File: src/rtl/axi_rd_arbiter.sv
// axi_rd_arbiter
//   Round-robin AXI4 read master shared by NUM_CLIENTS requesters (I/D cache
//   line fills and uncached word reads). One transaction is in flight at a
//   time. Each request is either a BEATS x 32-bit INCR line burst or a
//   single 32-bit beat.
//
// Ports
//   aclk, aresetn         clock, synchronous active-low reset
//   cl_req/burst/addr     per-client request level, mode, 32-bit address
//   cl_ack                one-cycle pulse, request accepted
//   cl_rvalid             one-cycle pulse, cl_rdata/cl_rerr valid for that client
//   cl_rdata, cl_rerr     shared line buffer and sticky error flag
//   m_axi_ar*             AXI4 read address channel
//   m_axi_r*              AXI4 read data channel
module axi_rd_arbiter #(
  parameter int         NUM_CLIENTS  = 4,
  parameter int         BEATS        = 4,
  parameter logic [3:0] AXI_ID       = 4'h0,
  parameter logic [3:0] CACHE_BURST  = 4'b1111,
  parameter logic [3:0] CACHE_SINGLE = 4'b0010
) (
  input  logic                     aclk,
  input  logic                     aresetn,
  input  logic [NUM_CLIENTS-1:0]   cl_req,
  input  logic [NUM_CLIENTS-1:0]   cl_burst,
  input  logic [32*NUM_CLIENTS-1:0] cl_addr,
  output logic [NUM_CLIENTS-1:0]   cl_ack,
  output logic [NUM_CLIENTS-1:0]   cl_rvalid,
  output logic [32*BEATS-1:0]      cl_rdata,
  output logic                     cl_rerr,
  output logic [3:0]               m_axi_arid,
  output logic [31:0]              m_axi_araddr,
  output logic [7:0]               m_axi_arlen,
  output logic [2:0]               m_axi_arsize,
  output logic [1:0]               m_axi_arburst,
  output logic [3:0]               m_axi_arcache,
  output logic                     m_axi_arvalid,
  input  logic                     m_axi_arready,
  input  logic [3:0]               m_axi_rid,
  input  logic [31:0]              m_axi_rdata,
  input  logic [1:0]               m_axi_rresp,
  input  logic                     m_axi_rlast,
  input  logic                     m_axi_rvalid,
  output logic                     m_axi_rready
);

  localparam int LINE_W = 32 * BEATS;
  localparam int GW     = (NUM_CLIENTS > 1) ? $clog2(NUM_CLIENTS) : 1;
  localparam int CW     = $clog2(BEATS);
  // Line bursts start on a line boundary: clear log2(BEATS*4) address bits.
  localparam logic [31:0] BURST_MASK = ~(32'(BEATS * 4) - 32'd1);

  typedef enum logic [1:0] {S_IDLE, S_AR, S_R, S_RESP} state_t;

  state_t              r_state;
  state_t              w_next;
  logic [GW-1:0]       r_rr_last;
  logic [GW-1:0]       r_gnt;
  logic                r_ack;
  logic [31:0]         r_araddr;
  logic [7:0]          r_arlen;
  logic [2:0]          r_arsize;
  logic [1:0]          r_arburst;
  logic [3:0]          r_arcache;
  logic [CW-1:0]       r_cnt;
  logic [LINE_W-1:0]   r_buf;
  logic                r_err;

  logic                w_found;
  logic [GW-1:0]       w_gnt;
  logic [GW-1:0]       w_idx;
  logic [31:0]         w_sel_addr;
  logic                w_beat;
  logic                w_cnt_last;
  logic                w_done;
  logic                w_unused_rresp0;

  // Round-robin search starting one past the last grant, wrapping.
  always_comb begin
    w_found = 1'b0;
    w_gnt   = '0;
    w_idx   = '0;
    for (int i = 1; i <= NUM_CLIENTS; i++) begin
      w_idx = GW'((int'(r_rr_last) + i) % NUM_CLIENTS);
      if (!w_found && cl_req[w_idx]) begin
        w_found = 1'b1;
        w_gnt   = w_idx;
      end
    end
  end

  assign w_sel_addr = cl_addr[32*w_gnt +: 32];

  // Beats with a foreign ID are still consumed (rready high) but ignored.
  assign w_beat     = (r_state == S_R) && m_axi_rvalid && (m_axi_rid == AXI_ID);
  assign w_cnt_last = (8'(r_cnt) == r_arlen);
  assign w_done     = w_beat && (m_axi_rlast || w_cnt_last);

  // Only SLVERR/DECERR (rresp[1]) flag an error; OKAY/EXOKAY do not.
  assign w_unused_rresp0 = m_axi_rresp[0];

  always_ff @(posedge aclk) begin
    if (!aresetn) begin
      r_state <= S_IDLE;
    end else begin
      r_state <= w_next;
    end
  end

  always_comb begin
    w_next        = r_state;
    cl_ack        = '0;
    cl_rvalid     = '0;
    m_axi_arvalid = 1'b0;
    m_axi_rready  = 1'b0;
    unique case (r_state)
      S_IDLE: begin
        if (w_found) w_next = S_AR;
      end
      S_AR: begin
        m_axi_arvalid = 1'b1;
        if (r_ack) cl_ack[r_gnt] = 1'b1;
        if (m_axi_arready) w_next = S_R;
      end
      S_R: begin
        m_axi_rready = 1'b1;
        if (w_done) w_next = S_RESP;
      end
      S_RESP: begin
        cl_rvalid[r_gnt] = 1'b1;
        w_next           = S_IDLE;
      end
      default: w_next = S_IDLE;
    endcase
  end

  always_ff @(posedge aclk) begin
    if (!aresetn) begin
      r_rr_last <= GW'(NUM_CLIENTS - 1);
      r_gnt     <= '0;
      r_ack     <= 1'b0;
      r_araddr  <= '0;
      r_arlen   <= '0;
      r_arsize  <= '0;
      r_arburst <= '0;
      r_arcache <= '0;
      r_cnt     <= '0;
      r_buf     <= '0;
      r_err     <= 1'b0;
    end else begin
      r_ack <= 1'b0;
      if (r_state == S_IDLE && w_found) begin
        r_rr_last <= w_gnt;
        r_gnt     <= w_gnt;
        r_ack     <= 1'b1;
        r_arsize  <= 3'd2;
        r_arburst <= 2'b01;
        r_cnt     <= '0;
        r_buf     <= '0;
        r_err     <= 1'b0;
        if (cl_burst[w_gnt]) begin
          r_araddr  <= w_sel_addr & BURST_MASK;
          r_arlen   <= 8'(BEATS - 1);
          r_arcache <= CACHE_BURST;
        end else begin
          r_araddr  <= {w_sel_addr[31:2], 2'b00};
          r_arlen   <= 8'd0;
          r_arcache <= CACHE_SINGLE;
        end
      end
      if (w_beat) begin
        r_buf[32*r_cnt +: 32] <= m_axi_rdata;
        r_cnt                 <= r_cnt + 1'b1;
        // rlast and the expected last beat must coincide; either one alone
        // ends the transaction but marks it as a protocol error.
        if (m_axi_rresp[1] || (m_axi_rlast != w_cnt_last)) r_err <= 1'b1;
      end
    end
  end

  assign m_axi_arid    = AXI_ID;
  assign m_axi_araddr  = r_araddr;
  assign m_axi_arlen   = r_arlen;
  assign m_axi_arsize  = r_arsize;
  assign m_axi_arburst = r_arburst;
  assign m_axi_arcache = r_arcache;
  assign cl_rdata      = r_buf;
  assign cl_rerr       = r_err;

endmodule

File: config.mk
export PLATFORM = asap7
export DESIGN_NAME = axi_rd_arbiter
export DESIGN_NICKNAME = d
export VERILOG_FILES = /design/src/rtl/axi_rd_arbiter.sv
export SDC_FILE = /design/constraint.sdc
export NUM_CORES = 1
export LEC_CHECK = 0
export BUFFER_PORTS_ARGS = -buffer_cell BUFx3_ASAP7_75t_R
export CAP_MARGIN = 0
export CORE_UTILIZATION = 56
export CORNER = BC
export CTS_BUF_LIST = BUFx16f_ASAP7_75t_R
export CTS_CLUSTER_SIZE = 28
export DETAILED_ROUTE_END_ITERATION = 12
export PLACE_DENSITY = 0.91
export SYNTH_ARGS = -nofsm -noshare
export SYNTH_HDL_FRONTEND = slang
export SYNTH_SLANG_ARGS = --single-unit
File: constraint.sdc
# times in ps, capacitances in fF
create_clock -name aclk -period 610 [get_ports aclk]
set_clock_uncertainty 5 [all_clocks]
set_input_delay 30.5 -clock aclk [delete_from_list [all_inputs] [get_ports aclk]]
set_output_delay 30.5 -clock aclk [all_outputs]
set_load 1 [all_outputs]
==> impl_metrics.toml, run 1 <==
[synthesis]
async_flop_share_pct = 0
yosys.area_share.adder_pct = 0
synthTopCellsByCount = "182 x AND3x1, 177 x INVx1, 170 x DFFHQNx1"
yosysTopAreaCellShare_pct = 37.2
synthMostInstantiatedCell = "AND3x1"
synth_comb_area_leader = "simple AND/OR/NAND/NOR gates"
synth-xor-area-share_pct = 0
synth_top_area_cell = "DFFHQNx1"
yosys.area_share.simple_pct = 33.1
netlist_area_um2 = 133
synthTopCellsByArea = "DFFHQNx1 37%, AND2x4 13%, AND3x1 12%"
syn_area_per_cell_um2 = 0.121
ys_seq_elements = 170
ys_types = 33
synth_cells = 1100
seq_area_frac_synth_pct = 37.2
ys.flop_type = "DFFHQNx1"
yosysWarnings = 1
synth_compound_area_share_pct = 17.2

[placed_design]
placed_cell_area_um2 = 159
port_buffers = 346
dp.final_hpwl_mm = 2.43
pre_cts_ws_ps = 293
dp_cells = 1475
gp_congestion = 0.585

[layout]
n_antenna_cell = 0
layout-drive-gt1-share_pct = 45.4
final_nets = 1562
area_growth_pct = 25.6
stdcell_count = 1508
fill_cells = 1119
stdcell_area_um2 = 167

[power_and_ir_drop]
leakage_nw = 130
power.density_mw_per_mm2 = 7080
intPower_uw = 849
power.switching_uw = 336
pwr-share-comb_pct = 18.3
p_seq_share_pct = 38.3
switching_share_pct = 28.3
clkPwrFrac_pct = 43.4
ir_drop_mv = 3.68

[cts]
clkLatencyLatePin_ps = 48
tritoncts = "done"
cts_made_buffers = 17
cts-htree-levels = 4
postCtsSetupBuffers = 0
cts_sinks = 170
clockRootBuffer = "BUFx16f"
cts.clk_slew.worst_paths_ps = 13
clockBufferDepth = 2

[route]
vias = 10842
drc = 0
drt_iter0_drc = 348
wire_per_inst_um = 2.28
vias_per_cell = 7.19
wl_mm = 3.43
ant_nets = 0
dr.pass1.iters = 4

[setup_path]
timing.rr.start = "r_state[1]"
regToRegSetupSlack_ps = 265
crit_required_ps = 641
critical-path-max-stage-delay_ps = 65
cp_slowest_cell = "NAND2x2"
path_class = "flop to flop"
reg2reg_depth = 6
path_max_fanout = 80
worstPathCellList = "AND2x2, NAND2x2, BUFx6f, AND3x1, AO21x1, AND2x4"
cp-end-kind = "flop"
r2r_end = "cl_rdata[8]"
worstPathArrival_ps = 376
startpoint_type = "flop"

[timing]
post-route-period-util_pct = 56.6
maxSlewViolCount = 0
final-setup-viol-count = 0
tightest_slew_ps = 264
rsz0062_at_grt = "false"
hold_slack_ps = 3.26
hold_viol = 0
layout_min_cycle_time_ps = 345
worst_slack_ps = 265
fmax_mhz = 2900
timing.slew.headroom_pct = 17.4
setup_tns_ps = 0

[global_routing]
grt_pass1_vias = 10246
overflow = 0
m3_usage_pct = 25.3
grt_pass1_wl_mm = 5.22
grtUsageTotal_pct = 13.4
m4_usage_pct = 6.81
grt_max_degree = 81
top_usage_layer = "M2"
grt.m2_usage_pct = 28.3

[hold_path]
hold_end = "cl_rdata[90]"
hold_depth = 3
hp-class = "input port to flop"
hp-start = "m_axi_rdata[26]"

[floorplanning]
core_area_um2 = 233
start_util_pct = 57.3
die_w_um = 17.4
io_pins = 371
dieArea_um2 = 304
fp.dieH_um = 17.4
rows = 56

[job]
maxCapViolations = 0

[run_status]
outcome = "finished, final reports clean"
## how the worst max path moves through the flow
stage,to,slack [ps],startpoint,cells past startpoint
after floorplan,cl_rdata[10],391,r_state[0],7
after global placement,cl_rdata[105],292,cl_req[3],7
after detailed placement,cl_rdata[40],293,cl_req[3],7
after CTS,cl_rdata[63],291,r_state[1],6
after global routing,cl_rdata[8],264,r_state[1],6
final,cl_rdata[8],265,r_state[1],6
## power by group through the flow
stage,registers (mW),clock network [mW],logic (mW)
5_1_grt,0.455,0.526,0.225
3_3_place_gp,0.467,0,0.213
2_1_floorplan,0.465,0,0.154
3_5_place_dp,0.467,0,0.215
6_report,0.454,0.514,0.217
4_1_cts,0.455,0.514,0.216
## layout by cell type (no fill, tap or decap), types with 5 or more instances in the layout
master      n
DFFHQNx1  170
BUFx3     346
NAND2x1     5
AND2x4    120
AO221x1    24
AND2x2     81
OR4x2       6
AND3x1    182
INVx1     177
OR4x1       8
TIELOx1    15
AO21x1    161
BUFx16f    18
OA21x2     32
## critical path, delay by kind of cell (launching register included)
| family | cells | cell delay (ps) |
|---|---|---|
| flip-flops | 1 | 57 |
| buffers and inverters | 1 | 47 |
| AND/OR/NAND/NOR | 4 | 141 |
| AO/OA/AOI/OAI | 1 | 13 |
## final cells by class
type	instances	area, um^2	area share, %
multi-input cells	650	67.1	40.1
clock buffers	18	5.77	3.45
well taps	112	3.27	1.95
tie cells	15	0.656	0.392
repair buffers	350	30.7	18.3
flip-flops and latches	170	49.6	29.6
inverters	179	7.89	4.71
clock inverters	14	2.52	1.51
## state kept, by name, indices dropped and copies added, names as in the netlist
| name | cells |
|---|---|
| r_gnt | 2 |
| r_ack | 1 |
| r_cnt | 2 |
| r_state | 2 |
| r_rr_last | 2 |
| cl_rerr | 1 |
| cl_rdata | 128 |
| m_axi_araddr | 30 |
| m_axi_arcache | 2 |
## metal layers
metal,up-vias,wire (um)
M1,4099,-
M2,5559,1090
M3,941,1570
M4,241,534
M5,2,240
M6,0,0
M7,-,0
## logic make-up (layout without fill, tap and decap cells)
logic type / Yosys count / count (layout)
other cells: 1 / 15
flops: 170 / 170
buf+inv: 279 / 561
simple gates: 418 / 418
compound gates: 232 / 232
## stage by stage
step | power [mW] | util, %
finish | 1.19 | 72.0
global route | 1.21 | 72.0
CTS | 1.18 | 72.0
detailed placement | 0.682 | 68.4
global placement | 0.680 | 68.4
floorplan | 0.619 | -
## repair_timing
item	4_1_cts	5_1_grt
setup endpoints to repair	0	0
hold buffers	1	0
gates resized for setup	0	0
endpoints found under the hold margin	1	0
(Power assumes the default switching activity.)
==> inputs of run 2 (changes only) <==
Settings changed: CORE_UTILIZATION 56 to 47, PLACE_DENSITY 0.91 to 0.82.
Clock period 610 ps to 280 ps, I/O delays scaled along.
==> impl_metrics.toml, run 2 (synthesis results as in run 1) <==
[layout]
final_nets = 1723
n_antenna_cell = 0
largest_reg_flops = 128
final_common_cell = "BUFx3"
layout-drive-gt1-share_pct = 51.0
final_cell_mix = "353 x BUFx3, 182 x AND3x1, 178 x INVx1"
area_growth_pct = 34.9
stdcell_area_um2 = 180

[route]
drc = 0
wirelength_m2_mm = 1.22
drt_iter0_drc = 414
vias = 11431
wl_m3_mm = 1.67
vias_per_cell = 6.80
wl_mm = 3.59
ant_nets = 0
dr.pass1.iters = 5
wire_per_inst_um = 2.13
wl_m4_um = 504

[setup_path]
startpoint_type = "flop"
reg2reg_depth = 9
r2r_end = "m_axi_araddr[6]"
regToRegSetupSlack_ps = 5
cp_slowest_cell = "DFFHQNx1"
cp-end-kind = "flop"
worstPathCellList = "INVx2, OA211x2, OA21x2, BUFx6f, AND2x2, AO21x1, BUFx2, AO221x1, BUFx2"
worstPathArrival_ps = 311
timing.rr.start = "r_rr_last[1]"
critical-path-max-stage-delay_ps = 48
critPathLaunch = "r_rr_last[1]"
cp-endpoint = "m_axi_araddr[6]"
crit_required_ps = 316
path_max_fanout = 54
cpMostUsedCell = "BUFx2"
path_class = "flop to flop"

[global_routing]
grt_pass1_wl_mm = 5.57
grtUsageTotal_pct = 12.1
overflow = 0
grt_max_degree = 77
grt_pass1_vias = 10827

[timing]
worst_slack_ps = 4.92
timing.slew.headroom_pct = 28.9
maxSlewViolCount = 0
hold_viol = 0
rsz0062_at_grt = "false"
fmax_mhz = 3640
post-route-period-util_pct = 98.2
final-setup-viol-count = 0
setup_tns_ps = 0
layout_min_cycle_time_ps = 275
tightest_slew_ps = 227

[cts]
postCtsSetupBuffers = 0
tritoncts = "done"
cts_made_buffers = 17
cts.clk_slew.worst_paths_ps = 14
clockRootBuffer = "BUFx16f"
clockBufferDepth = 2
cts-htree-levels = 4
clkLatencyLatePin_ps = 49
cts_sinks = 170

[floorplanning]
die_w_um = 18.8
rows = 62
fp.dieH_um = 18.8
core_area_um2 = 281
io_pins = 371
dieArea_um2 = 355
start_util_pct = 47.4

[power_and_ir_drop]
ir_drop_mv = 8.48
leakage_nw = 139
power.density_mw_per_mm2 = 14400

[hold_path]
hp-start = "m_axi_rdata[22]"
hp-class = "input port to flop"

[run_status]
outcome = "finished, final reports clean"

[placed_design]
pre_cts_ws_ps = 31.5
port_buffers = 346
dp.final_hpwl_mm = 2.48
gp_congestion = 0.584
placed_cell_area_um2 = 162

[job]
maxCapViolations = 0
## run 2: worst min-delay path by stage
stage | to | slack [ps] | depth (start not counted)
2_1_floorplan | r_ack | 24 | 2
3_3_place_gp | r_rr_last[0] | 32 | 2
3_5_place_dp | r_rr_last[0] | 32 | 2
4_1_cts | cl_rdata[57] | 0.05 | 4
5_1_grt | cl_rdata[126] | 0.2 | 4
6_report | cl_rdata[118] | 2 | 4
## run 2: stage by stage
step	utilization (%)	hold slack, ps	power, mW	std cells
after global placement	57.7	32.1	1.49	1506
after detailed placement	57.7	31.9	1.50	1506
after floorplan	-	24.0	1.35	1114
after CTS	64.0	0.0466	2.59	1679
final	64.0	1.71	2.59	1680
after global routing	64.0	0.231	2.64	1680
## run 2: layout make-up
class                           instances  area (um^2)
Fill cell                            1304          101
Inverter                              179         7.89
Clock inverter                         13         1.55
Tie cell                               15        0.656
Clock buffer                           18         5.77
Tap cell                              124         3.62
Multi-Input combinational cell        650         67.1
Timing Repair Buffer                  511         43.7
Sequential cell                       170         49.6
## run 2: power breakdown
group	switching (mW)	total [mW]	internal, mW
Clock	0.428	1.04	0.614
Sequential	0.0164	0.990	0.974
Combinational	0.253	0.555	0.302
Total	0.698	2.59	1.89
## run 2: worst max-delay path, delay by kind of cell (launching register included)
kind,cells,cell delay (ps)
and+or+nand+nor,1,31
DFF,1,48
AOI/OAI and AO/OA,4,93
buffers and inverters,4,61
## run 2: layer usage
metal	vias up	global-route usage, %	share of wire (%)
M1	4420	-	-
M2	5869	25.5	34
M3	948	23.4	46
M4	192	6.20	14
M5	2	4.42	5.3
M6	0	0	0
M7	-	0	0
## run 2: what timing repair did
item / 4_1_cts / 5_1_grt
gates resized for setup: 0 / 0
setup endpoints to repair: 0 / 0
endpoints found under the hold margin: 164 / 1
hold buffers: 142 / 1
